**src/rtl/sp_pkg.sv**
```systemverilog
// rtl/sp_pkg.sv - shared op encodings and default width for the stack pointer
package sp_pkg;

    localparam int SP_BITS = 8;

    typedef enum logic {
        SP_OP_DEC = 1'b0,
        SP_OP_INC = 1'b1
    } sp_op_e;

endpackage

```
**src/rtl/stack_pointer_if.sv**
```systemverilog
// rtl/stack_pointer_if.sv - stack pointer step/value bundle; full/empty exist only with SP_FLAGS_EN
interface stack_pointer_if #(
    parameter int BITS = 8
);

    logic            write_enable;
    logic            op;
    logic [BITS-1:0] sp;
`ifdef SP_FLAGS_EN
    logic            full;
    logic            empty;
`endif

`ifdef SP_FLAGS_EN
    modport master (
        output write_enable,
        output op,
        input  sp,
        input  full,
        input  empty
    );

    modport slave (
        input  write_enable,
        input  op,
        output sp,
        output full,
        output empty
    );
`else
    modport master (
        output write_enable,
        output op,
        input  sp
    );

    modport slave (
        input  write_enable,
        input  op,
        output sp
    );
`endif

endinterface

```
**src/rtl/sp_step.sv**
```systemverilog
// rtl/sp_step.sv - combinational saturating +/-1 of the pointer value
module sp_step
    import sp_pkg::*;
#(
    parameter int BITS = SP_BITS
) (
    input  logic [BITS-1:0] i_value,
    input  logic            i_op,
    output logic [BITS-1:0] o_next
);

    logic w_at_max;
    logic w_at_min;

    assign w_at_max = (i_value == {BITS{1'b1}});
    assign w_at_min = (i_value == {BITS{1'b0}});

    // Saturate at either end instead of wrapping.
    always_comb begin
        o_next = i_value;
        if (i_op == SP_OP_INC) begin
            if (!w_at_max) begin
                o_next = i_value + BITS'(1);
            end
        end else begin
            if (!w_at_min) begin
                o_next = i_value - BITS'(1);
            end
        end
    end

endmodule

```
**src/rtl/stack_pointer.sv**
```systemverilog
// rtl/stack_pointer.sv - saturating up/down stack pointer register; SP_FLAGS_EN adds full/empty
module stack_pointer
    import sp_pkg::*;
#(
    parameter int BITS = SP_BITS
) (
    input  logic clk,
    input  logic rst_n,
    stack_pointer_if.slave bus
);

    logic [BITS-1:0] r_sp;
    logic [BITS-1:0] w_next;

    sp_step #(
        .BITS (BITS)
    ) u_step (
        .i_value (r_sp),
        .i_op    (bus.op),
        .o_next  (w_next)
    );

    // Reset wins over a concurrent step request.
    always_ff @(posedge clk) begin
        if (!rst_n) begin
            r_sp <= '0;
        end else if (bus.write_enable) begin
            r_sp <= w_next;
        end
    end

    assign bus.sp = r_sp;

`ifdef SP_FLAGS_EN
    assign bus.full  = (r_sp == {BITS{1'b1}});
    assign bus.empty = (r_sp == {BITS{1'b0}});
`endif

endmodule

```
**src/flat_wrapper.sv**
```systemverilog
// flat-port wrapper written by rule: the top's interface ports become plain ports
module stack_pointer_flat import sp_pkg::*;
#(
    parameter int BITS = SP_BITS
)
  (clk, rst_n, bus_write_enable, bus_op, bus_sp);
  stack_pointer_if #(.BITS(BITS)) bus_i ();
  input  logic clk;
  input  logic rst_n;
  input wire logic [$bits(bus_i.write_enable)-1:0] bus_write_enable;
  input wire logic [$bits(bus_i.op)-1:0] bus_op;
  output wire logic [$bits(bus_i.sp)-1:0] bus_sp;
  assign bus_i.write_enable = bus_write_enable;
  assign bus_i.op = bus_op;
  assign bus_sp = bus_i.sp;
  stack_pointer #(.BITS(BITS)) u_core (.clk(clk), .rst_n(rst_n), .bus(bus_i));
endmodule
```
**config.mk**
```make
export PLATFORM = ihp-sg13g2
export DESIGN_NAME = stack_pointer_flat
export DESIGN_NICKNAME = d
export VERILOG_FILES = /design/src/rtl/sp_pkg.sv /design/src/rtl/stack_pointer_if.sv /design/src/rtl/sp_step.sv /design/src/rtl/stack_pointer.sv /design/src/flat_wrapper.sv
export SDC_FILE = /design/constraint.sdc
export NUM_CORES = 1
export LEC_CHECK = 0
export ABC_AREA = 1
export BUFFER_PORTS_ARGS = -buffer_cell sg13g2_buf_2
export CAP_MARGIN = 0
export CORE_AREA = 18 18 81 84
export CTS_BUF_LIST = sg13g2_buf_8
export DETAILED_ROUTE_END_ITERATION = 8
export DIE_AREA = 0 0 99 102
export GPL_TIMING_DRIVEN = 1
export HOLD_SLACK_MARGIN = 0.15
export PLACE_DENSITY_LB_ADDON = 0.3
export SLEW_MARGIN = 20
export SYNTH_ARGS = -nofsm -noshare
export SYNTH_HDL_FRONTEND = slang
export SYNTH_HIERARCHICAL = 1
export SYNTH_SLANG_ARGS = --single-unit
```
**constraint.sdc**
```tcl
create_clock -name clk -period 2.55 [get_ports clk]
set_input_delay 0.255 -clock clk [delete_from_list [all_inputs] [get_ports clk]]
set_output_delay 0.255 -clock clk [all_outputs]
set_load 0.1 [all_outputs]
```
==> results of run 1 <==
==> worst register-to-register path: cells and delay by family (launching register included) <==
kind	cells	stage delay [ns]
AND/OR/NAND/NOR	9	0.97
flip-flops	1	0.24
buffers and inverters	1	0.03
==> cell families after synthesis <==
| family | count (synthesis) | synth area share (%) |
|---|---|---|
| AO/OA/AOI/OAI | 4 | 2.51 |
| other | 1 | 0.501 |
| buffers and inverters | 28 | 15.7 |
| XOR/XNOR | 4 | 4.01 |
| flip-flops | 8 | 27.1 |
| AND/OR/NAND/NOR | 80 | 50.3 |
==> power by group <==
part | internal, mW | switching [mW] | total (mW)
Sequential | 0.182 | 0.00879 | 0.191
Clock | 0.0864 | 0.0377 | 0.124
Combinational | 0.0419 | 0.0819 | 0.124
Total | 0.310 | 0.128 | 0.439
==> stage by stage <==
step,area (um^2),std cells,power [mW]
6_report,1640,147,0.439
5_1_grt,1640,147,0.460
4_1_cts,1640,147,0.441
3_5_place_dp,1570,144,0.315
3_3_place_gp,1570,144,0.315
2_1_floorplan,1500,132,0.295
==> metal layers <==
| layer | wire (um) | part of all wire (%) |
|---|---|---|
| Metal3 | 991 | 38 |
| Metal4 | 65 | 2.5 |
| Metal2 | 1520 | 59 |
| Metal5 | 0 | 0 |
==> area by class of cell <==
type,instances,area [um^2]
Timing Repair Buffer,14,122
Fill cell,270,2370
Sequential cell,8,392
Multi-Input combinational cell,88,822
Tie cell,8,58.1
Clock buffer,3,70.8
Inverter,26,174
==> Yosys cell counts <==
library cell,count
dfrbpq_1,8
nand3_1,14
o21ai_1,1
inv_16,1
nand4_1,3
nand2_2,8
nor2_2,2
inv_1,23
tiehi,1
nand2b_1,1
nor3_2,2
buf_1,1
xnor2_1,4
nor2b_2,8
nor3_1,1
a21oi_1,3
inv_2,2
nand2_1,31
buf_16,1
nor2b_1,5
nor2_1,5
==> worst min-delay path by stage <==
stage | start | endpoint | slack, ns | cells past startpoint
final | bus_write_enable | u_core/bus.sp[4] | 0.34 | 4
after floorplan | rst_n | u_core/bus.sp[0] | 0.35 | 2
after global routing | rst_n | u_core/bus.sp[1] | 0.36 | 3
after global placement | u_core/bus.sp[3] | u_core/bus.sp[3] | 0.37 | 3
after CTS | bus_write_enable | u_core/bus.sp[4] | 0.33 | 4
after detailed placement | u_core/bus.sp[3] | u_core/bus.sp[3] | 0.39 | 3
==> impl_metrics.ini, run 1 <==
[timing]
fin_hold_ws_ns = 0.341
fin_crit_sh_pct = 53.0
tns_ns = 0
worst_pin_slew_ns = 0.323
drv_fanout = 0
setup_viol = 0
drv_slew = 0
hold_violations = 0
clock_skew_ns = 0.00120
fin_crit_ns = 1.35
setup_slack_ns = 1.20
fmax_mhz = 740
relSlewSlack_pct = 87.1
grt_setup_unrepaired = false

[die]
initial_utilization_pct = 36.1
die_area_mm2 = 0.0101
die_h_um = 102
core-area_mm2 = 0.00401
die_w_um = 99
rows = 17
num_io_pins = 12
nWellTaps = 0

[setup_path]
cp_top_family = simple AND/OR/NAND/NOR gates
cp_common_cell = nand2_1
worst-path-max-fanout = 6
crit_start = u_core/bus.sp[0]
cp_cell_sequence = nand2_1 > nor3_2 > nand4_1 > nor3_2 > nor2b_1 > nand2_1 > inv_1 > nand2_1 > nand2_1 > nor2b_2
crit_buf_inv = 1
cp.arrival_ns = 1.36
cp.required_ns = 2.56
slowest_stage = dfrbpq_1
worstSetupPathType = flip-flop to flip-flop
reg2reg_depth = 10
slowest_delay_ns = 0.24
worstReg2RegStart = u_core/bus.sp[0]
endpoint = u_core/bus.sp[3]
rrSetupSlack_ns = 1.20
end_kind = flip-flop
cp-start-kind = flip-flop
path_depth = 10
r2r-end = u_core/bus.sp[3]

[clocking]
numCtsBuffers = 3
cts_sinks = 8
cts_setup_buffers = 0
root_buffer = buf_8
htreeDepth = 1
ctsLongestPathBuffers = 2
post_cts_resized = 0
holdBufCountCts = 0
clk_latency_ns = 0.12
clk_pin_slew_worst_paths_ns = 0.02
cts_tree = done

[placed_design]
pre_cts_slack_ns = 1.20
port_buffers = 11
dpl.hpwl_um = 2020
gp_congestion = 0.455

[power_and_ir_drop]
p_per_area_mw_per_mm2 = 268
ir_drop_uv = 2190
p_leak_nw = 153

[global_routing]
use_metal3_pct = 4.65
grt_pass1_wl_um = 4180
track_usage_pct = 3.81
gr-usage-metal2_pct = 11.3
grt-busiest-layer = Metal2
grt_pass1_vias = 710
grt_util_metal4_pct = 0
grt_max_degree = 9
antenna_found_initial = 0
overflow = 0

[route]
wire_per_inst_um = 17.5
vias_per_cell = 5.08
dr.pass1.iters = 4
ant_nets = 0
vias = 747
drtIter0Drc = 68
drc = 0
wl_um = 2580

[synthesis]
yosysTopAreaCell = dfrbpq_1
synth_top_area_share_pct = 27.1
ys_warn_count = 5
synth_area_mm2 = 0.00145
synthCells = 125
avgSynthCellArea_um2 = 11.6
yosysUniqueCellTypes = 21
ys_seq_elements = 8
synth.area.top_cells = dfrbpq_1 27%, nand2_1 16%, nand3_1 8.8%
yosysSeqAreaShare_pct = 27.1

[run_status]
status = finished, final reports clean

[layout]
diodes = 0
fin_nets = 153
final_common_cell = nand2_1
largest_reg_flops = 8
syn_to_final_growth_pct = 13.2
drive_above_1_share_pct = 25.2
fin_util_pct = 40.9
mostFrequentLayoutCells = 31 x nand2_1, 23 x inv_1, 14 x nand3_1

[min_path]
hp-class = primary input to flip-flop

[flow_run]
drv_cap = 0
(Power assumes the default switching activity.)
==> run 2, diff against run 1 <==
==> constraint.sdc (replaced) <==
create_clock -name clk -period 1.2 [get_ports clk]
set_input_delay 0.12 -clock clk [delete_from_list [all_inputs] [get_ports clk]]
set_output_delay 0.12 -clock clk [all_outputs]
set_load 0.1 [all_outputs]
==> run 2 against run 1 <==
Routed wire length increased by 9.1%. First-iteration DRC count increased by 12%. Combinational power increased by 130%. Critical path depth increased by 1. Cell count increased by 8.8%. Worst setup slack got worse by 1.2 ns. Critical endpoint is now u_core/bus.sp[0].
==> impl_metrics.ini, run 2 (synthesis gave the netlist of run 1 again) <==
[power_and_ir_drop]
p_per_area_mw_per_mm2 = 546
pwr-share-comb_pct = 29.5
power_switching_uw = 289
seqPwrFrac_pct = 42.4
p_leak_nw = 148
ir_drop_uv = 4990
total_power_uw = 964
pwr-share-clk_pct = 28.1
p_int_uw = 675
switching_share_pct = 30.0

[layout]
diodes = 0
mostFrequentLayoutCells = 28 x nand2_1, 23 x inv_1, 14 x nand3_1
layout.cells.non_filler = 160
fin_util_pct = 44.0
multi_input_area_um2 = 838
fillCellCount = 261
drive_above_1_share_pct = 30.6
syn_to_final_growth_pct = 21.9
fin_nets = 165
seq_area_um2 = 401
final_common_cell = nand2_1
largest_reg_flops = 8
final_area_mm2 = 0.00177

[global_routing]
antenna_found_initial = 0
grt_max_degree = 9
track_usage_pct = 4.10
grt_pass1_wl_um = 4560
grt_pass1_vias = 778
overflow = 0

[timing]
relSlewSlack_pct = 91.4
drv_slew = 0
fin_crit_sh_pct = 99.0
fin_crit_ns = 1.19
setup_slack_ns = 0.0125
worst_pin_slew_ns = 0.215
grt_setup_unrepaired = true
clock_skew_ns = 0.00132
drv_fanout = 0
tns_ns = 0
fmax_mhz = 842
fin_hold_ws_ns = 0.209
hold_violations = 0
setup_viol = 0

[setup_path]
slowest_stage = dfrbpq_2
end_kind = flip-flop
cp.arrival_ns = 1.19
cp-start-kind = flip-flop
cp.required_ns = 1.21
worstSetupPathType = flip-flop to flip-flop
worst-path-max-fanout = 5
slowest_delay_ns = 0.20
cp_cell_sequence = nand2_2 > nor3_2 > buf_2 > nand3_1 > nor2b_1 > nand3_1 > a21oi_2 > inv_1 > nand2_1 > nand2_1 > nor2b_2

[placed_design]
gp_congestion = 0.453
dpl.hpwl_um = 1990
pre_cts_slack_ns = -0.00570
place_area_mm2 = 0.00159
place_inst = 146
port_buffers = 11

[clocking]
clk_latency_ns = 0.12
numCtsBuffers = 3
holdBufCountCts = 0
cts_sinks = 8
cts_tree = done
clk_pin_slew_worst_paths_ns = 0.02
root_buffer = buf_8
htreeDepth = 1
ctsLongestPathBuffers = 2

[route]
ant_nets = 0
drtIter0Drc = 76
vias_per_cell = 5.34
drc = 0
wl_um = 2810
vias = 854
dr.pass1.iters = 5
wire_per_inst_um = 17.6

[die]
initial_utilization_pct = 36.1
nWellTaps = 0
core-area_mm2 = 0.00401
rows = 17
die_w_um = 99
die_area_mm2 = 0.0101
die_h_um = 102
num_io_pins = 12

[flow_run]
drv_cap = 0

[run_status]
status = finished, final reports clean

[min_path]
hp-class = primary input to flip-flop
-- run 2: layout make-up --
class,instances,share of cell area (%)
repair buffers,26,12.0
flip-flops and latches,8,22.7
clock buffers,3,4.01
inverters,26,10.2
tie cells,8,3.29
clock inverters,1,0.308
multi-input cells,88,47.5
-- run 2: power by group through the flow --
| stage | Sequential (mW) | Clock, mW | Combinational, mW |
|---|---|---|---|
| 2_1_floorplan | 0.481 | 0 | 0.151 |
| 3_3_place_gp | 0.412 | 0 | 0.263 |
| 3_5_place_dp | 0.412 | 0 | 0.264 |
| 4_1_cts | 0.408 | 0.276 | 0.272 |
| 5_1_grt | 0.411 | 0.290 | 0.310 |
| 6_report | 0.408 | 0.271 | 0.285 |
-- run 2: path summary, 6_finish.rpt --
| kind | start | endpoint | slack (ns) | cells after the start |
|---|---|---|---|---|
| worst max register to register | u_core/bus.sp[1] | u_core/bus.sp[0] | 0.01 | 11 |
| worst min-delay path | rst_n | u_core/bus.sp[1] | 0.21 | 3 |
| worst min register to register | u_core/bus.sp[3] | u_core/bus.sp[3] | 0.38 | 3 |
| worst max-delay path | u_core/bus.sp[1] | u_core/bus.sp[0] | 0.01 | 11 |
-- run 2: critical path, delay by kind of cell (launching register included) --
kind / cells / cell delay, ns
AND/OR/NAND/NOR: 8 / 0.62
AO/OA/AOI/OAI: 1 / 0.08
flip-flops: 1 / 0.20
buffers and inverters: 2 / 0.15
-- run 2: what timing repair did --
action,4_1_cts,5_1_grt
endpoints found under the setup margin,5,8
gates resized for setup,0,7
pin swaps,4,7
setup buffers,5,5
-- run 2: per-layer routing --
layer	up-vias	wire length (um)	track usage (%)	part of all wire (%)
Metal4	2	186	0.235	6.6
Metal2	373	1590	11.8	57
Metal5	-	2	0	0.071
Metal1	448	-	-	-
Metal3	31	1030	5.09	37
==> run 3, diff against run 2 <==
--- a/config.mk
+++ b/config.mk
@@ -18,5 +18,4 @@
 export SLEW_MARGIN = 20
 export SYNTH_ARGS = -nofsm -noshare
 export SYNTH_HDL_FRONTEND = slang
-export SYNTH_HIERARCHICAL = 1
 export SYNTH_SLANG_ARGS = --single-unit
==> constraint.sdc (replaced) <==
create_clock -name clk -period 1.46 [get_ports clk]
set_input_delay 0.219 -clock clk [delete_from_list [all_inputs] [get_ports clk]]
set_output_delay 0.219 -clock clk [all_outputs]
set_load 0.1 [all_outputs]
==> run 3 against run 2 <==
Sequential share of layout area increased by 8.4 points. Clock skew hardly changed. Final area down 29%. Register-to-register slack gained 0.25 ns. Largest cell class unchanged.
==> impl_metrics.ini, run 3 <==
[timing]
relSlewSlack_pct = 91.4
tns_ns = 0
worst_pin_slew_ns = 0.215
drv_fanout = 0
setup_viol = 0
drv_slew = 0
hold_violations = 0
fin_crit_sh_pct = 82.3
fin_hold_ws_ns = 0.320
clock_skew_ns = 0.000911
fmax_mhz = 832
fin_crit_ns = 1.20
grt_setup_unrepaired = false

[placed_design]
gp_congestion = 0.458
dpl.hpwl_um = 1560
port_buffers = 11
place_area_mm2 = 0.00119

[clocking]
numCtsBuffers = 3
clk_pin_slew_worst_paths_ns = 0.02
holdBufCountCts = 0
clk_latency_ns = 0.12
root_buffer = buf_8
cts_setup_buffers = 0
post_cts_resized = 0
cts_sinks = 8
cts_tree = done
htreeDepth = 1
ctsLongestPathBuffers = 2

[layout]
drive_above_1_share_pct = 21.6
diodes = 0
syn_to_final_growth_pct = 18.8
multi_input_area_um2 = 581
mostFrequentLayoutCells = 12 x nand2_1, 12 x buf_2, 10 x o21ai_1
largest_reg_flops = 8
seq_area_um2 = 392
final_area_mm2 = 0.00126
fillCellCount = 292
fin_nets = 103

[route]
vias = 552
vias_per_cell = 5.69
metal4_length_um = 64
wire_per_inst_um = 19.7
drtIter0Drc = 33
ant_nets = 0
wl_metal2_um = 1070
wl_um = 1910
dr.pass1.iters = 4
wl_metal3_um = 772
drc = 0

[setup_path]
worst-path-max-fanout = 8
crit_start = u_core.bus.sp[3]
cp-start-kind = flip-flop
cp.required_ns = 1.47
end_kind = flip-flop
r2r-end = u_core.bus.sp[7]
cp.arrival_ns = 1.21
worstSetupPathType = flip-flop to flip-flop
worstReg2RegStart = u_core.bus.sp[3]
reg2reg_depth = 9
rrSetupSlack_ns = 0.26

[die]
rows = 17
core-area_mm2 = 0.00401
die_h_um = 102
num_io_pins = 12
die_w_um = 99
nWellTaps = 0
die_area_mm2 = 0.0101
initial_utilization_pct = 26.4

[synthesis]
yosysSeqAreaShare_pct = 37.0
synth_area_mm2 = 0.00106
synth-main-ff-cell = dfrbpq_1
synth.area.mux_share_pct = 0
synth_top_area_share_pct = 37.0
synth.area.top_cells = dfrbpq_1 37%, xnor2_1 12%, o21ai_1 8.6%
synth_xor_xnor_area_share_pct = 13.7
yosysUniqueCellTypes = 20
synthSimpleGateAreaFrac_pct = 25.7
ys_seq_elements = 8
synth_comb_area_leader = simple AND/OR/NAND/NOR gates
avgSynthCellArea_um2 = 13.9
ys_warn_count = 1
synth.most_common_cell = nand2_1
synthCells = 76
yosysTopAreaCell = dfrbpq_1
synth_top_cells_by_count = 12 x nand2_1, 10 x o21ai_1, 9 x xnor2_1
synth_compound_area_share_pct = 15.4

[power_and_ir_drop]
p_per_area_mw_per_mm2 = 664
p_leak_nw = 173
ir_drop_uv = 2840

[global_routing]
grt_max_degree = 9
grt_pass1_wl_um = 3180
antenna_found_initial = 0
track_usage_pct = 3.02
grt_pass1_vias = 540
overflow = 0

[min_path]
holdPathStages = 3
min_to = u_core.bus.sp[7]
hp-class = primary input to flip-flop
min-delay-start = rst_n

[flow_run]
drv_cap = 0

[run_status]
status = finished, final reports clean
==> run 3: cell types whose count changed after synthesis, moves of 4 or more <==
| cell | previous run | this run |
|---|---|---|
| xnor2_1 | 4 | 9 |
| inv_1 | 23 | 5 |
| nand2_1 | 31 | 12 |
| nor2_1 | 5 | 1 |
| nand2_2 | 8 | 3 |
| nor2b_1 | 5 | 1 |
| a21oi_1 | 3 | 8 |
| o21ai_1 | 1 | 10 |
| nand3_1 | 14 | 5 |
| nor2b_2 | 8 | 0 |
==> run 3: cells by family (layout without fill, tap and decap cells) <==
| kind of cell | after synthesis | in the layout |
|---|---|---|
| other | 1 | 8 |
| buffers and inverters | 9 | 23 |
| AO/OA/AOI/OAI | 18 | 18 |
| flip-flops | 8 | 8 |
| XOR/XNOR | 10 | 10 |
| AND/OR/NAND/NOR | 30 | 30 |
==> run 3: how the worst max path moves through the flow <==
stage	slack (ns)	to
after floorplan	0.11	u_core.bus.sp[5]
after global placement	0.25	u_core.bus.sp[7]
after detailed placement	0.21	u_core.bus.sp[7]
after CTS	0.26	u_core.bus.sp[7]
after global routing	0.13	u_core.bus.sp[7]
final	0.26	u_core.bus.sp[7]
==> run 3: final cells by class <==
type / instances / share of cell area [%]
Multi-Input combinational cell: 58 / 46.1
Sequential cell: 8 / 31.1
Timing Repair Buffer: 13 / 9.22
Clock buffer: 3 / 5.62
Tie cell: 8 / 4.61
Inverter: 7 / 3.31
==> run 3: critical path, stage by stage, from the launching register on <==
cell      delay (ns)
dfrbpq_1        0.23
nor4_1          0.24
a21oi_1         0.11
nand2_1         0.12
inv_2           0.10
buf_2           0.12
nand3_1         0.05
nand2_1         0.05
nand2_1         0.04
nor2b_1         0.03
==> run 3: per-layer routing <==
metal   vias to the layer above  share of wire (%)  global-route usage (%)
Metal1                      298                  -                       -
Metal2                      238                 56                    8.42
Metal3                       16                 40                    4.12
Metal4                        0                3.4                       0
Metal5                        -                  0                       0
==> run 3: power by group <==
| group | switching (mW) | internal, mW |
|---|---|---|
| Sequential | 0.0296 | 0.336 |
| Clock | 0.0607 | 0.151 |
| Combinational | 0.184 | 0.0741 |
==> run 3: through the flow <==
stage	power (mW)	util (%)	std cells	setup slack, ns
floorplan	0.578	-	83	0.112
global placement	0.625	29.6	94	0.251
detailed placement	0.629	29.6	94	0.214
CTS	0.847	31.4	97	0.261
global route	0.882	31.4	97	0.132
finish	0.836	31.4	97	0.259
